**config.mk**
```make
export PLATFORM = ihp-sg13g2
export DESIGN_NAME = alu_share_arbiter
export DESIGN_NICKNAME = d
export VERILOG_FILES = /design/src/rtl/alu_share_arbiter.sv
export SDC_FILE = /design/constraint.sdc
export NUM_CORES = 1
export LEC_CHECK = 0
export BUFFER_PORTS_ARGS = -buffer_cell sg13g2_buf_2
export CAP_MARGIN = 40
export CORE_MARGIN = 20
export CORE_UTILIZATION = 49
export CTS_BUF_LIST = sg13g2_buf_2 sg13g2_buf_4 sg13g2_buf_8
export CTS_CLUSTER_DIAMETER = 50
export CTS_CLUSTER_SIZE = 7
export DETAILED_ROUTE_END_ITERATION = 12
export PLACE_DENSITY_LB_ADDON = 0.12
export SLEW_MARGIN = 10
export SYNTH_ARGS = -nofsm -noshare
export SYNTH_HDL_FRONTEND = slang
export SYNTH_SLANG_ARGS = --single-unit
```
**constraint.sdc**
```tcl
create_clock -name clk_i -period 1.2 [get_ports clk_i]
set_input_delay 0.12 -clock clk_i [delete_from_list [all_inputs] [get_ports clk_i]]
set_output_delay 0.12 -clock clk_i [all_outputs]
set_load 0.005 [all_outputs]
```
**src/rtl/alu_share_arbiter.sv**
```systemverilog
// Round-robin share of one ALU between two valid/ready requesters; result returned ALU_LAT+1 cycles after accept.
// Backpressure: one op in flight; requesters stall outside IDLE, the response is held until its ready arrives.
module alu_share_arbiter #(
   parameter int unsigned ALU_LAT = 1,
   parameter int unsigned OPW     = 6,
   parameter int unsigned DW      = 32
) (
   input  logic           clk_i,
   input  logic           rst_i,
   input  logic           req0_valid_i,
   output logic           req0_ready_o,
   input  logic [OPW-1:0] req0_aluop_i,
   input  logic [DW-1:0]  req0_opa_i,
   input  logic [DW-1:0]  req0_opb_i,
   input  logic           req1_valid_i,
   output logic           req1_ready_o,
   input  logic [OPW-1:0] req1_aluop_i,
   input  logic [DW-1:0]  req1_opa_i,
   input  logic [DW-1:0]  req1_opb_i,
   output logic           resp0_valid_o,
   input  logic           resp0_ready_i,
   output logic           resp1_valid_o,
   input  logic           resp1_ready_i,
   output logic [DW-1:0]  resp_result_o,
   output logic [OPW-1:0] ALUop_o,
   output logic [DW-1:0]  operand_A_o,
   output logic [DW-1:0]  operand_B_o,
   input  logic [DW-1:0]  result_i,
   output logic           busy_o
);

   typedef enum logic [1:0] {IDLE, EXEC, RESP} state_e;

   state_e         state_q, state_d;
   logic           rr_q, rr_d;
   logic           owner_q, owner_d;
   logic [3:0]     cnt_q, cnt_d;
   logic [OPW-1:0] aluop_q, aluop_d;
   logic [DW-1:0]  opa_q, opa_d;
   logic [DW-1:0]  opb_q, opb_d;
   logic [DW-1:0]  result_q, result_d;
   logic           resp0_valid_q, resp0_valid_d;
   logic           resp1_valid_q, resp1_valid_d;
   logic           grant1;

   always_comb begin
      state_d       = state_q;
      rr_d          = rr_q;
      owner_d       = owner_q;
      cnt_d         = cnt_q;
      aluop_d       = aluop_q;
      opa_d         = opa_q;
      opb_d         = opb_q;
      result_d      = result_q;
      resp0_valid_d = resp0_valid_q;
      resp1_valid_d = resp1_valid_q;
      req0_ready_o  = 1'b0;
      req1_ready_o  = 1'b0;
      // rr_q only breaks ties; a lone valid requester always wins
      grant1        = req1_valid_i & (~req0_valid_i | rr_q);

      case (state_q)
         IDLE: begin
            if (req0_valid_i | req1_valid_i) begin
               req0_ready_o = ~grant1;
               req1_ready_o = grant1;
               owner_d      = grant1;
               aluop_d      = grant1 ? req1_aluop_i : req0_aluop_i;
               opa_d        = grant1 ? req1_opa_i   : req0_opa_i;
               opb_d        = grant1 ? req1_opb_i   : req0_opb_i;
               cnt_d        = 4'(ALU_LAT - 1);
               state_d      = EXEC;
            end
         end
         EXEC: begin
            if (cnt_q == 4'd0) begin
               result_d      = result_i;
               resp0_valid_d = ~owner_q;
               resp1_valid_d = owner_q;
               state_d       = RESP;
            end else begin
               cnt_d = cnt_q - 4'd1;
            end
         end
         RESP: begin
            if ((resp0_valid_q & resp0_ready_i) | (resp1_valid_q & resp1_ready_i)) begin
               resp0_valid_d = 1'b0;
               resp1_valid_d = 1'b0;
               rr_d          = ~owner_q;
               state_d       = IDLE;
            end
         end
         default: state_d = IDLE;
      endcase
   end

   always_ff @(posedge clk_i) begin
      if (rst_i) begin
         state_q       <= IDLE;
         rr_q          <= 1'b0;
         owner_q       <= 1'b0;
         cnt_q         <= 4'd0;
         aluop_q       <= '0;
         opa_q         <= '0;
         opb_q         <= '0;
         result_q      <= '0;
         resp0_valid_q <= 1'b0;
         resp1_valid_q <= 1'b0;
      end else begin
         state_q       <= state_d;
         rr_q          <= rr_d;
         owner_q       <= owner_d;
         cnt_q         <= cnt_d;
         aluop_q       <= aluop_d;
         opa_q         <= opa_d;
         opb_q         <= opb_d;
         result_q      <= result_d;
         resp0_valid_q <= resp0_valid_d;
         resp1_valid_q <= resp1_valid_d;
      end
   end

   assign ALUop_o       = aluop_q;
   assign operand_A_o   = opa_q;
   assign operand_B_o   = opb_q;
   assign resp_result_o = result_q;
   assign resp0_valid_o = resp0_valid_q;
   assign resp1_valid_o = resp1_valid_q;
   assign busy_o        = (state_q != IDLE);

endmodule

```
**ihp-sg13g2_excerpts/config.mk**
```make
# Some lines of ihp-sg13g2/config.mk
# The design's config.mk overrides what is set with ?=.
export DONT_USE_CELLS += \
sg13g2_lgcp_1 \
sg13g2_sighold \
sg13g2_slgcp_1 \
sg13g2_dfrbp_2
export IO_PLACER_V ?= Metal2
export IO_PLACER_H ?= Metal3
export MIN_ROUTING_LAYER    ?= Metal2
export MAX_ROUTING_LAYER    ?= Metal5
```
**ihp-sg13g2_excerpts/tech.lef**
```lef
# Some lines of ihp-sg13g2/lef/sg13g2_tech.lef
LAYER Metal2
  TYPE ROUTING ;
  DIRECTION VERTICAL ;
  PITCH 0.48 ;
  WIDTH 0.20 ;
END Metal2
LAYER Metal3
  TYPE ROUTING ;
  DIRECTION HORIZONTAL ;
  PITCH 0.42 ;
  WIDTH 0.20 ;
END Metal3
LAYER Metal4
  TYPE ROUTING ;
  DIRECTION VERTICAL ;
  PITCH 0.48 ;
  WIDTH 0.20 ;
END Metal4
LAYER Metal5
  TYPE ROUTING ;
  DIRECTION HORIZONTAL ;
  PITCH 0.42 ;
  WIDTH 0.20 ;
END Metal5
# Some lines of ihp-sg13g2/lef/sg13g2_stdcell.lef
SITE CoreSite
  CLASS CORE ;
  SIZE 0.48 BY 3.78 ;
END CoreSite
```
**ihp-sg13g2_excerpts/setRC.tcl**
```tcl
# Some lines of ihp-sg13g2/setRC.tcl
# Resistance in kohm and capacitance in pF, per um of wire. Final timing uses extracted values instead.
set_layer_rc -layer Metal2 -resistance 2.53519E-03 -capacitance 1.69121E-04
set_layer_rc -layer Metal3 -resistance 1.54329E-03 -capacitance 1.82832E-04
set_layer_rc -layer Metal4 -resistance 6.31424E-04 -capacitance 1.66454E-04
set_layer_rc -layer Metal5 -resistance 6.84051E-04 -capacitance 8.57431E-05
set_wire_rc -signal -resistance 2.07259E-03 -capacitance 1.73072E-04
set_wire_rc -clock -resistance 2.48603E-03 -capacitance 1.44812E-04
```
**ihp-sg13g2_excerpts/cells.lib**
```liberty
/* An excerpt, not the whole library; the values are those that the flow read. It holds, for a
   selection of cell families, the type with the most instances after synthesis (run 1). Some cells
   of the worst setup path after layout (run 1) are included. Delay tables are given for some arcs
   of that path, cut to the rows and columns near its slews and loads. Where several tables fit an
   arc's edges, the slowest sets its delay; tables that set no delay on this path are left out.
   Other cells, attributes and tables are omitted. */
/* ihp-sg13g2/lib/sg13g2_stdcell_typ_1p20V_25C.lib */
library (sg13g2_stdcell_typ_1p20V_25C) {
  delay_model : table_lookup;
  capacitive_load_unit (1,pf);
  leakage_power_unit : "1pW";
  time_unit : "1ns";
  voltage_unit : "1V";
  input_threshold_pct_fall : 50;
  input_threshold_pct_rise : 50;
  nom_temperature : 25;
  nom_voltage : 1.2;
  output_threshold_pct_fall : 50;
  output_threshold_pct_rise : 50;
  slew_lower_threshold_pct_fall : 20;
  slew_lower_threshold_pct_rise : 20;
  slew_upper_threshold_pct_fall : 80;
  slew_upper_threshold_pct_rise : 80;
  operating_conditions (sg13g2_stdcell_typ_1p20V_25C) {
    process : 1;
    temperature : 25;
    voltage : 1.2;
  }
  lu_table_template (TIMING_DELAY_7x7ds1) {
    variable_1 : input_net_transition;
    variable_2 : total_output_net_capacitance;
  }
  cell (sg13g2_a21oi_1) {
    area : 9.072;
    cell_leakage_power : 114.477;
    pin (Y) {
      direction : "output";
      function : "!((A1*A2)+B1)";
    }
    pin (A1) {
      direction : "input";
      capacitance : 0.00301392;
      rise_capacitance : 0.00298592;
      fall_capacitance : 0.00304192;
    }
    pin (A2) {
      direction : "input";
      capacitance : 0.00304949;
      rise_capacitance : 0.00309582;
      fall_capacitance : 0.00300316;
    }
    pin (B1) {
      direction : "input";
      capacitance : 0.00287829;
      rise_capacitance : 0.0029488;
      fall_capacitance : 0.00280779;
    }
  }
  cell (sg13g2_a22oi_1) {
    area : 10.8486;
    pin (Y) {
      direction : "output";
      function : "!((A1*A2)+(B1*B2))";
      timing () {
        related_pin : "A2";
        timing_sense : negative_unate;
        timing_type : combinational;
        when : "(A1 * B1)";
        cell_fall (TIMING_DELAY_7x7ds1) {
          index_1 ("0.174, 0.3294, 0.6408");
          index_2 ("0.001, 0.0234");
          values ( \
            "0.0991092, 0.213344", \
            "0.128457, 0.267354", \
            "0.169431, 0.35269" \
          );
        }
      }
    }
    pin (A1) {
      direction : "input";
      capacitance : 0.00310361;
      rise_capacitance : 0.00308057;
      fall_capacitance : 0.00312665;
    }
    pin (A2) {
      direction : "input";
      capacitance : 0.00309569;
      rise_capacitance : 0.00314706;
      fall_capacitance : 0.00304433;
    }
    pin (B1) {
      direction : "input";
      capacitance : 0.00303787;
      rise_capacitance : 0.00317505;
      fall_capacitance : 0.0029007;
    }
    pin (B2) {
      direction : "input";
      capacitance : 0.00301539;
      rise_capacitance : 0.00307879;
      fall_capacitance : 0.002952;
    }
  }
  cell (sg13g2_and3_2) {
    area : 12.7008;
    pin (X) {
      direction : "output";
      function : "(A*B*C)";
      timing () {
        related_pin : "B";
        timing_sense : positive_unate;
        timing_type : combinational;
        cell_rise (TIMING_DELAY_7x7ds1) {
          index_1 ("0.0186, 0.0966");
          index_2 ("0.001, 0.0468, 0.078");
          values ( \
            "0.121094, 0.210044, 0.255274", \
            "0.153584, 0.242931, 0.288392" \
          );
        }
      }
    }
    pin (A) {
      direction : "input";
      capacitance : 0.00255446;
      rise_capacitance : 0.00255073;
      fall_capacitance : 0.00255819;
    }
    pin (B) {
      direction : "input";
      capacitance : 0.00252396;
      rise_capacitance : 0.00257083;
      fall_capacitance : 0.00247709;
    }
    pin (C) {
      direction : "input";
      capacitance : 0.00252784;
      rise_capacitance : 0.00258596;
      fall_capacitance : 0.00246972;
    }
  }
  cell (sg13g2_buf_1) {
    area : 7.2576;
    pin (X) {
      direction : "output";
      function : "A";
      timing () {
        related_pin : "A";
        timing_sense : positive_unate;
        timing_type : combinational;
        cell_rise (TIMING_DELAY_7x7ds1) {
          index_1 ("0.0186, 0.0966");
          index_2 ("0.0234, 0.039, 0.0648");
          values ( \
            "0.115315, 0.158891, 0.230819", \
            "0.149228, 0.192875, 0.26469" \
          );
        }
      }
    }
    pin (A) {
      direction : "input";
      capacitance : 0.00226339;
      rise_capacitance : 0.00229273;
      fall_capacitance : 0.00223405;
    }
  }
  cell (sg13g2_dfrbpq_1) {
    area : 48.9888;
    cell_leakage_power : 510.516;
    pin (Q) {
      direction : "output";
      function : "IQ";
    }
    pin (CLK) {
      direction : "input";
      capacitance : 0.00276968;
      rise_capacitance : 0.00296935;
      fall_capacitance : 0.00253673;
    }
    pin (D) {
      direction : "input";
      capacitance : 0.00141962;
      rise_capacitance : 0.00140953;
      fall_capacitance : 0.00142972;
    }
    pin (RESET_B) {
      direction : "input";
      capacitance : 0.00508666;
      rise_capacitance : 0.00509659;
      fall_capacitance : 0.00507838;
    }
    ff (IQ,IQN) {
      clear : "RESET_B'";
      clocked_on : "CLK";
      next_state : "D";
    }
  }
  cell (sg13g2_dfrbpq_2) {
    area : 50.8032;
    pin (Q) {
      direction : "output";
      function : "IQ";
      timing () {
        related_pin : "CLK";
        timing_sense : non_unate;
        timing_type : rising_edge;
        cell_fall (TIMING_DELAY_7x7ds1) {
          index_1 ("0.0186, 0.0966");
          index_2 ("0.001, 0.0468, 0.078");
          values ( \
            "0.166796, 0.229169, 0.264228", \
            "0.204373, 0.266674, 0.301771" \
          );
        }
      }
    }
    pin (CLK) {
      direction : "input";
      capacitance : 0.00277906;
      rise_capacitance : 0.00297907;
      fall_capacitance : 0.00254571;
    }
    pin (D) {
      direction : "input";
      capacitance : 0.00142328;
      rise_capacitance : 0.00141333;
      fall_capacitance : 0.00143324;
    }
    pin (RESET_B) {
      direction : "input";
      capacitance : 0.00513072;
      rise_capacitance : 0.00514108;
      fall_capacitance : 0.00512209;
    }
    ff (IQ,IQN) {
      clear : "RESET_B'";
      clocked_on : "CLK";
      next_state : "D";
    }
  }
  cell (sg13g2_nand2_1) {
    area : 7.2576;
    cell_leakage_power : 81.2456;
    pin (Y) {
      direction : "output";
      function : "!(A*B)";
    }
    pin (A) {
      direction : "input";
      capacitance : 0.00288593;
      rise_capacitance : 0.00292764;
      fall_capacitance : 0.00284422;
    }
    pin (B) {
      direction : "input";
      capacitance : 0.00297812;
      rise_capacitance : 0.00309603;
      fall_capacitance : 0.0028602;
    }
  }
}
```
Word-level counts from Yosys, hierarchy flattened

Cells that the tools add are included.

Register bits: 112
Bits in latches: 0
Bits in writable memories: 0
ROM bits: 0
Input port bits: 178
Output and inout port bits: 107
Logic and storage cells: 56
Memories: 0

Add/sub/neg operators: 1
$mul: 0
Div/mod/pow operators: 0
$lt $le $gt $ge: 0
Eq/ne operators: 6
Shifts and indexed selects: 0
Muxes and demuxes: 19
Bitwise gates (word level): 9
Reduce and logical (&&, ||, !) cells: 11

Operator list:

| operator                                                               | count |
|---|---|
| 32-bit two-way mux                                                     | 2 |
| 3-bit AND reduction                                                    | 3 |
| 4-bit two-way mux                                                      | 2 |
| 2-bit inequality test (second input constant)                          | 4 |
| 4-bit case mux with 2 select lines                                     | 1 |
| 1-bit two-way mux                                                      | 7 |
| 2-bit two-way mux                                                      | 3 |
| 6-bit two-way mux                                                      | 1 |
| 2-bit case mux with 3 select lines                                     | 1 |
| 2-bit AND reduction                                                    | 3 |
| 2-bit nonzero test                                                     | 3 |
| 4-bit zero test                                                        | 1 |
| 1-bit case mux with 2 select lines                                     | 2 |
| 4-bit by 1-bit subtractor with 4-bit output (second input constant)    | 1 |
| 1-bit bitwise AND                                                      | 3 |
| 1-bit NOT                                                              | 3 |
| 1-bit OR                                                               | 3 |
| 2-bit by 1-bit equality test with 1-bit output (second input constant) | 1 |
| 2-bit equality test (second input constant)                            | 1 |
| 2-bit zero test                                                        | 1 |

Depth between registers and ports, before layout

Gate-level depths: netlist (run 1).

Word-level depth: 6
Gate-level depth with buffers: 7
Depth with buffers taken out: 5

Worst setup path after synthesis (run 1)

OpenSTA, ideal clock, no wires.

Path kind: reg-to-reg
Start: register cnt_q[3]
End: register result_q[10], in the netlist resp_result_o[10]
Setup time: 128 ps
Arrival time: 938 ps
Required time: 1072 ps
Slack: 134 ps
Stages on the path, launching flop included: 7
Buffers on the path: 2
Period minus slack after synthesis: 1066 ps
Cells stage by stage: dfrbpq_1 > or2_1 > buf_4 > nor4_2 > buf_8 > nand2_2 > a21oi_2

Word-level cells in the longest chain between the ends: 2

Ends and longest elaborated chain:

| element                       | line | RTL |
|---|---|---|
| from (decl)                   | 37   | `logic [3:0] cnt_q, cnt_d;` |
| from (signal assigned)        | 113  | `cnt_q <= cnt_d;` |
| 4-bit zero test               | 76   | `if (cnt_q == 4'd0) begin` |
| 2-bit AND reduction (no line) | -    |  |
| to (signal assigned)          | 117  | `result_q <= result_d;` |
| to (decl)                     | 41   | `logic [DW-1:0] result_q, result_d;` |

Every way passes these cells.
A chain may end at the register's enable or synchronous reset.

Worst setup path after layout (run 1)

Start: register state_q[0]
End: register aluop_q[3], in the netlist ALUop_o[3]

Word-level cells in the longest chain between the ends: 2

Ends and longest elaborated chain:

| element                       | line | RTL |
|---|---|---|
| from (decl)                   | 34   | `state_e state_q, state_d;` |
| from (signal assigned)        | 110  | `state_q <= state_d;` |
| 2-bit zero test               | 62   | `case (state_q)` |
| 2-bit AND reduction (no line) | -    |  |
| to (signal assigned)          | 114  | `aluop_q <= aluop_d;` |
| to (decl)                     | 38   | `logic [OPW-1:0] aluop_q, aluop_d;` |

Every way passes these cells.

The excerpt's cells in the synthesized netlist (run 1)

Cells by type:

| cell             | count | area of all instances (sq um) |
|---|---|---|
| a21oi_1          | 117   | 1061.4 |
| dfrbpq_1         | 112   | 5486.7 |
| nand2_1          | 73    | 529.8 |
| a22oi_1          | 37    | 401.4 |
| buf_1            | 31    | 225.0 |
| and3_2           | 1     | 12.7 |
| other types (24) | 192   | 2159.1 |
| all cells        | 563   | 9876.2 |

Cell delays on the worst setup path of the routed design (run 1)

Loads are pin plus wire capacitance. Wire resistance can move a delay away from a plain table lookup.

Path kind: reg-to-reg
Clock arrival at the launching flip-flop: 0.2276 ns

Arc by arc:

| cell     | arc    | edges      | input wire delay (ns) | slew at the input (ns) | load (pF) | arc delay (ns) | arrival at the output (ns) |
|---|---|---|---|---|---|---|---|
| dfrbpq_2 | CLK->Q | rise->fall | 0.0000                | 0.0322                 | 0.0303    | 0.2129         | 0.4405 |
| nor2_2   | A->Y   | fall->rise | 0.0003                | 0.0588                 | 0.0149    | 0.0952         | 0.5360 |
| and3_2   | B->X   | rise->rise | 0.0002                | 0.0809                 | 0.0297    | 0.2027         | 0.7389 |
| buf_8    | A->X   | rise->rise | 0.0003                | 0.0845                 | 0.0174    | 0.0943         | 0.8335 |
| buf_1    | A->X   | rise->rise | 0.0004                | 0.0251                 | 0.0432    | 0.1726         | 1.0065 |
| a22oi_1  | A2->Y  | rise->fall | 0.0008                | 0.1808                 | 0.0046    | 0.1191         | 1.1264 |
| a21oi_1  | A2->Y  | fall->rise | 0.0000                | 0.0720                 | 0.0073    | 0.1124         | 1.2388 |

Arrival time: 1.2390 ns
Required time: 1.2949 ns
Slack: 0.0559 ns

==> results.cfg, run 1 <==
[worst_setup_path]
cp_top_family = simple AND/OR/NAND/NOR gates
crit_path_end_kind = flip-flop
crit_chain = nor2_2 -> and3_2 -> buf_8 -> buf_1 -> a22oi_1 -> a21oi_1
slowest_stage = dfrbpq_2
crit_path_start = state_q[0]
worst-path-max-fanout = 8
critPathLaunchType = flip-flop
max_stage_delay_ns = 0.21
crit_buf_inv = 2
cp.arrival_ns = 1.24
r2r_start = state_q[0]
crit_cells = 6
required_ns = 1.29
r2r_cells = 6
path_class = reg -> reg

[route]
avgRoutedWirePerCell_um = 27.2
post-route-drc-count = 0
route.metal3.wl_mm = 12.3
wirelength_metal2_mm = 14.4
ant_nets = 0
vias = 5466
viasPerCell = 5.39
drt_iter0_drc = 293
routed_wl_mm = 27.6
dr.pass1.iters = 5
top_layer = Metal5
wl_metal4_um = 936

[min_path]
min_from = result_i[4]
hold_depth = 3
hp-class = in -> reg

[timing]
period_minus_slack_ns = 1.14
slew-limit-headroom = 0.901
hold_violations = 0
slew_viol_final = 0
setup_viol = 0
finClkSkew_ns = 0.00378
timing.fmax_mhz = 874
rsz0062_at_grt = true
tightest_slew_ns = 0.249
post-route-period-util = 0.953
drv_fanout = 1

[power]
p_seq_frac = 0.632
clockPowerShare = 0.211
p_sw_frac = 0.190
peakVddDrop_v = 0.0145
powerDensity_nw_per_um2 = 631
combPwrFrac = 0.157
p_switching_mw = 1.69
internal_power_mw = 7.18
p_leak_nw = 421

[clocking]
clock_path_buffers = 2
htreeDepth = 4
cts_buffers = 17
clk_latency_ns = 0.23
clock-sinks = 112
cts_root_buf = buf_8
hold_buffers = 0
cts_tree = built
clkTransAtPathRegs_ns = 0.03

[global_route]
grt_pass1_vias = 5609
antenna_found_initial = 0
grt_pass1_wl_mm = 40.6
gr-total-overflow = 0
track_usage = 0.109
grt_max_degree = 17

[floorplan]
tap_cells = 0
die_area_um2 = 33100
coreArea_um2 = 19300
num_rows = 36
die_w_um = 182
dieHeight_um = 182
io_pins = 285
initial_core_util = 0.513

[logic_synthesis]
yosys_most_used_dff = dfrbpq_1
syn_area_per_cell_um2 = 17.5
yosysSeqAreaShare = 0.556
synth_area_um2 = 9880
synth_cells = 563
synth-seq-cells = 112
synthDistinctLibCells = 30
yosys_warnings = 1

[final_layout]
nFillCells = 886
final_nets = 1195
stdcell_count = 1015
layout_common_cells = buf_2 (301), a21oi_1 (116), tiehi (112)
num_antenna_cells = 0
layout_commonest_cell = buf_2
stdcell_area_um2 = 14100
syn_to_final_growth_pct = 42.5
drive_above_1_share = 0.398
final_util = 0.730

[placement]
dpl_cell_area_um2 = 13500
gp_congestion = 0.614
dp.cells = 988
io_buffers = 284
dp_hpwl_mm = 23.6

[run_status]
status = finished with violations
violations = fanout limit

[flow_run]
cap_violations = 0
registers in the layout (all words and copies together) (netlist names):
register,flops
resp_result_o,32
resp0_valid_o,1
resp1_valid_o,1
operand_B_o,32
cnt_q,4
state_q,2
ALUop_o,6
owner_q,1
operand_A_o,32
rr_q,1
through the flow:
stage               worst slack (ns)  hold WS, ns  setup TNS (ns)  power [mW]
CTS                          0.00493       0.0384               0        8.88
global route                -0.00798       0.0349         -0.0233        9.20
finish                        0.0559       0.0545               0        8.87
detailed placement            0.0262        0.285               0        6.99
floorplan                      0.134        0.219               0        6.25
global placement              0.0833        0.275               0        6.94
Yosys cell counts (2+ instances only):
library cell    n  share of area
a21oi_1       117           0.11
buf_8           3         0.0072
o21ai_1        41          0.038
nor2b_1         2         0.0018
and2_1          2         0.0018
nand2b_1        4         0.0037
buf_4           3         0.0044
a21oi_2        30          0.044
a22oi_1        37          0.041
nor3_1          4         0.0037
nand3_1         2         0.0018
nand2_2        30          0.033
nor2_1          4         0.0029
buf_2          18          0.017
nand2_1        73          0.054
buf_1          31          0.023
and3_1         34          0.044
dfrbpq_1      112           0.56
inv_1           5         0.0028
metal layers:
| layer | vias to the layer above | GRT usage |
|---|---|---|
| Metal4 | 4 | 0.00189 |
| Metal5 | - | 0 |
| Metal3 | 144 | 0.171 |
| Metal1 | 2867 | - |
| Metal2 | 2451 | 0.276 |
worst paths after layout:
| check | to | slack, ns |
|---|---|---|
| worst max-delay path | ALUop_o[3] | 0.06 |
| worst min-delay path | resp_result_o[4] | 0.05 |
| worst max register to register | ALUop_o[3] | 0.06 |
| worst min register to register | cnt_q[3] | 0.29 |
power groups by stage:
stage | Combinational (mW) | Sequential (mW) | Clock, mW
floorplan | 0.615 | 5.63 | 0
global placement | 1.30 | 5.64 | 0
detailed placement | 1.34 | 5.65 | 0
CTS | 1.36 | 5.60 | 1.92
global route | 1.53 | 5.62 | 2.05
finish | 1.39 | 5.60 | 1.88
what timing repair did:
action	CTS	global route
cloned	0	0
setup buffers	2	8
pin swaps	0	5
setup endpoints to repair	2	80
gates resized for setup	4	11
cell type report:
cell class | instances | area [um^2] | share of cell area
multi-input cells | 390 | 3870 | 0.275
inverters | 5 | 29.0 | 0.00206
tie cells | 112 | 813 | 0.0578
repair buffers | 379 | 3470 | 0.247
clock buffers | 17 | 401 | 0.0285
flip-flops and latches | 112 | 5490 | 0.390
worst register-to-register path: cells and delay by family, from the launching register on:
family / cells / stage delay [ns]
AO/OA/AOI/OAI: 2 / 0.23
buffers and inverters: 2 / 0.26
flip-flops: 1 / 0.21
AND/OR/NAND/NOR: 2 / 0.30
cells by family after synthesis:
family	count (synthesis)	synth area share
multiplexers	1	0.00184
other	1	0.000735
buffers and inverters	60	0.0536
AO/OA/AOI/OAI	226	0.231
AND/OR/NAND/NOR	163	0.157
flip-flops	112	0.556
Note: power is estimated with default switching activity, not from simulation.
==> inputs of run 2 (changes only) <==
--- a/config.mk
+++ b/config.mk
@@ -14,6 +14,7 @@
 export CTS_CLUSTER_SIZE = 7
 export DETAILED_ROUTE_END_ITERATION = 12
 export PLACE_DENSITY_LB_ADDON = 0.12
+export RECOVER_POWER = 100
 export SLEW_MARGIN = 10
 export SYNTH_ARGS = -nofsm -noshare
 export SYNTH_HDL_FRONTEND = slang
==> results.cfg, run 2 (same netlist as run 1, synthesis figures left out) <==
[route]
wl_metal4_um = 872
wirelength_metal2_mm = 14.3
drt_iter0_drc = 311
routed_wl_mm = 27.5
post-route-drc-count = 0
viasPerCell = 5.39
route.metal3.wl_mm = 12.3
ant_nets = 0
dr.pass1.iters = 5
vias = 5466
top_layer = Metal4
avgRoutedWirePerCell_um = 27.1

[power]
peakVddDrop_v = 0.0171
p_leak_nw = 418
p_sw_frac = 0.191
p_seq_frac = 0.636
clockPowerShare = 0.213
powerDensity_nw_per_um2 = 634
combPwrFrac = 0.151
internal_power_mw = 7.12
p_switching_mw = 1.68

[timing]
setup_viol = 0
period_minus_slack_ns = 1.15
finClkSkew_ns = 0.00378
post-route-period-util = 0.958
slew_viol_final = 0
hold_violations = 0
rsz0062_at_grt = true
tns_ns = 0
timing.fmax_mhz = 870
drv_fanout = 1
tightest_slew_ns = 0.258
slew-limit-headroom = 0.897

[final_layout]
num_antenna_cells = 0
drive_above_1_share = 0.296
syn_to_final_growth_pct = 40.6
layout_common_cells = buf_2 (197), buf_1 (165), a21oi_1 (116)
layout_commonest_cell = buf_2
stdcell_area_um2 = 13900
final_nets = 1195
nFillCells = 944

[global_route]
grt_pass1_wl_mm = 40.6
gr-total-overflow = 0
antenna_found_initial = 0
grt_max_degree = 17
grt_pass1_vias = 5609
track_usage = 0.109

[worst_setup_path]
critPathLaunchType = flip-flop
cp.arrival_ns = 1.24
crit_path_end_kind = flip-flop
slowest_stage = dfrbpq_2
crit_chain = nor2_2 -> and3_2 -> buf_8 -> buf_1 -> a22oi_1 -> a21oi_1
required_ns = 1.29
crit_buf_inv = 2
max_stage_delay_ns = 0.21
path_class = reg -> reg
worst-path-max-fanout = 8
cp_top_family = simple AND/OR/NAND/NOR gates

[clocking]
cts_tree = built
cts_root_buf = buf_8
clock_path_buffers = 2
clkTransAtPathRegs_ns = 0.03
clock-sinks = 112
cts_buffers = 17
clk_latency_ns = 0.23
htreeDepth = 4

[run_status]
status = finished with violations
violations = fanout limit

[placement]
gp_congestion = 0.614
io_buffers = 284
dpl_cell_area_um2 = 13500
dp_hpwl_mm = 23.6

[floorplan]
num_rows = 36
initial_core_util = 0.513
io_pins = 285
die_w_um = 182
dieHeight_um = 182
tap_cells = 0
coreArea_um2 = 19300
die_area_um2 = 33100

[min_path]
hp-class = in -> reg

[flow_run]
cap_violations = 0
run 2: cell count changes in the layout (fill, tap and decap cells not counted):
cell,previous run,this run
buf_2,301,197
buf_1,61,165
run 2: path summary, 6_finish.rpt:
kind	from	end	slack (ns)	cells past startpoint
max	state_q[0]	ALUop_o[3]	0.05	6
min	result_i[4]	resp_result_o[4]	0.06	3
max reg2reg	state_q[0]	ALUop_o[3]	0.05	6
min reg2reg	cnt_q[3]	cnt_q[3]	0.30	2
run 2: worst register-to-register path, delay by kind of cell (launching register included):
family,cells,stage delay (ns)
flip-flops,1,0.21
AO/OA/AOI/OAI,2,0.24
buffers and inverters,2,0.26
AND/OR/NAND/NOR,2,0.30
run 2: through the flow:
| stage | std cells | util | setup WS [ns] | power [mW] | hold slack [ns] |
|---|---|---|---|---|---|
| finish | 1015 | 0.721 | 0.0505 | 8.80 | 0.0551 |
| detailed placement | 988 | 0.702 | 0.0262 | 6.99 | 0.285 |
| CTS | 1007 | 0.724 | 0.00493 | 8.88 | 0.0384 |
| global route | 1015 | 0.721 | -0.00798 | 9.13 | 0.0349 |
| floorplan | 674 | - | 0.134 | 6.25 | 0.219 |
| global placement | 988 | 0.702 | 0.0833 | 6.94 | 0.275 |
run 2: layout make-up:
type,count,area (um^2),area share
flip-flops and latches,112,5490,0.395
clock buffers,17,401,0.0289
repair buffers,379,3290,0.237
inverters,5,29.0,0.00209
tie cells,112,813,0.0585
multi-input cells,390,3870,0.278
run 2: repair_timing:
action,4_1_cts,5_1_grt
setup buffers,2,8
endpoints found under the setup margin,2,80
resized for setup,4,11
hold buffers,0,0
pin swaps,0,5
run 2: power groups by stage:
stage               Sequential [mW]  Combinational, mW  Clock (mW)
floorplan                      5.63              0.615           0
global placement               5.64               1.30           0
detailed placement             5.65               1.34           0
CTS                            5.60               1.36        1.92
global route                   5.62               1.47        2.05
finish                         5.60               1.33        1.87
run 2: per-layer routing:
metal / track usage / up-vias
Metal3: 0.171 / 142
Metal1: - / 2863
Metal4: 0.00189 / 0
Metal2: 0.276 / 2461
Metal5: 0 / -
==> inputs of run 3 (changes only) <==
--- a/config.mk
+++ b/config.mk
@@ -13,6 +13,7 @@
 export CTS_CLUSTER_DIAMETER = 50
 export CTS_CLUSTER_SIZE = 7
 export DETAILED_ROUTE_END_ITERATION = 12
+export HOLD_SLACK_MARGIN = 0.15
 export PLACE_DENSITY_LB_ADDON = 0.12
 export RECOVER_POWER = 100
 export SLEW_MARGIN = 10
==> results.cfg, run 3 (same netlist as run 1, synthesis figures left out) <==
[power]
p_sw_frac = 0.203
power_mw = 9.28
peakVddDrop_v = 0.0121
p_leak_nw = 335
combPwrFrac = 0.189
powerDensity_nw_per_um2 = 566
p_switching_mw = 1.88
internal_power_mw = 7.40
clockPowerShare = 0.206
p_seq_frac = 0.605

[clocking]
cts_buffers = 17
htreeDepth = 4
clkTransAtPathRegs_ns = 0.03
cts_root_buf = buf_8
clk_latency_ns = 0.24
cts_tree = built
clock-sinks = 112
clock_path_buffers = 2

[floorplan]
tap_cells = 0
die_w_um = 182
io_pins = 285
initial_core_util = 0.513
num_rows = 36
die_area_um2 = 33100
dieHeight_um = 182
coreArea_um2 = 19300

[run_status]
violations = fanout limit
status = finished with violations

[worst_setup_path]
endpoint = resp_result_o[12]
cp_top_family = simple AND/OR/NAND/NOR gates
r2r_cells = 6
r2r-end = resp_result_o[12]
max_stage_delay_ns = 0.21
crit_cells = 6
crit_path_end_kind = flip-flop
crit_chain = nand2b_2 -> nor4_2 -> buf_8 -> buf_1 -> nand2_2 -> a21oi_2
worst-path-max-fanout = 8
critPathLaunchType = flip-flop
crit_path_start = state_q[1]
required_ns = 1.30
r2r_start = state_q[1]
crit_buf_inv = 2
r2r_slack_ns = 0.05
path_class = reg -> reg
slowest_stage = dfrbpq_2
cp.arrival_ns = 1.25

[global_route]
grt_use_metal2 = 0.361
gr-total-overflow = 0
grt_pass1_wl_mm = 50.8
track_usage = 0.137
metal4_usage = 0.0120
grt_util_metal3 = 0.197
antenna_found_initial = 0
grt_max_degree = 17
busiest_layer = Metal2
grt_pass1_vias = 6663

[timing]
slew-limit-headroom = 0.890
slew_viol_final = 0
tns_ns = 0
worst_slack_ns = 0.0500
drv_fanout = 1
hold_violations = 0
worst_hold_slack_ns = 0.142
timing.fmax_mhz = 870
period_minus_slack_ns = 1.15
setup_viol = 0
post-route-period-util = 0.958
finClkSkew_ns = 0.0103
tightest_slew_ns = 0.276

[min_path]
hp-class = in -> reg

[placement]
dp_slack_ns = 0.0262
io_buffers = 284
gp_congestion = 0.614
dpl_cell_area_um2 = 13500
dp.cells = 988
dp_hpwl_mm = 23.6

[route]
dr.pass1.iters = 5
post-route-drc-count = 0
drt_iter0_drc = 492
vias = 6802
ant_nets = 0
routed_wl_mm = 36.5
viasPerCell = 5.83
avgRoutedWirePerCell_um = 31.3

[final_layout]
stdcell_area_um2 = 16400
seqCellArea_um2 = 5490
multiInputGateArea_um2 = 3890
nFillCells = 680
layout_common_cells = buf_2 (192), buf_1 (167), dlygate4sd3_1 (150)
final_util = 0.851
layout_commonest_cell = buf_2
final_nets = 1346
num_antenna_cells = 0
stdcell_count = 1166
drive_above_1_share = 0.261
syn_to_final_growth_pct = 66.0

[flow_run]
cap_violations = 0
==> run 3: cell count changes in the layout (fill, tap and decap cells not counted), sizes merged <==
cell         before  now
buf             396  397
dlygate4sd3       0  150
==> run 3: layout make-up <==
cell class | instances | area share
clock buffers | 17 | 0.0245
tie cells | 112 | 0.0496
flip-flops and latches | 112 | 0.335
repair buffers | 530 | 0.352
inverters | 5 | 0.00177
multi-input cells | 390 | 0.237
==> run 3: power groups by stage <==
stage	Sequential, mW	Combinational [mW]	Clock [mW]
after CTS	5.60	1.65	1.92
after floorplan	5.63	0.615	0
after global placement	5.64	1.30	0
after detailed placement	5.65	1.34	0
after global routing	5.63	1.89	2.04
final	5.61	1.75	1.91
==> run 3: what timing repair did <==
| item | CTS | global route |
|---|---|---|
| pin swaps | 0 | 6 |
| hold endpoints to repair | 101 | 5 |
| hold buffers | 145 | 5 |
| resized for setup | 4 | 23 |
| setup buffers | 2 | 9 |
| endpoints found under the setup margin | 2 | 76 |
==> run 3: worst reg2reg max path: cells and delay by family (launching register included) <==
kind | cells | stage delay (ns)
flip-flops | 1 | 0.21
AND/OR/NAND/NOR | 3 | 0.44
AO/OA/AOI/OAI | 1 | 0.08
buffers and inverters | 2 | 0.29
==> run 3: how the worst min path moves through the flow <==
stage,endpoint,cells past startpoint,slack [ns],start
after global placement,cnt_q[3],2,0.28,cnt_q[3]
after CTS,operand_A_o[24],4,0.15,req1_opa_i[24]
after global routing,operand_B_o[26],3,0.14,req0_opb_i[26]
after detailed placement,cnt_q[3],2,0.28,cnt_q[3]
final,operand_B_o[26],3,0.14,req0_opb_i[26]
after floorplan,resp_result_o[10],2,0.22,result_i[10]
==> run 3: routing by layer <==
metal   up-vias  routed length [um]
Metal1     3162                   -
Metal2     3217               18800
Metal3      413               14700
Metal4       10                2980
Metal5        -                  69
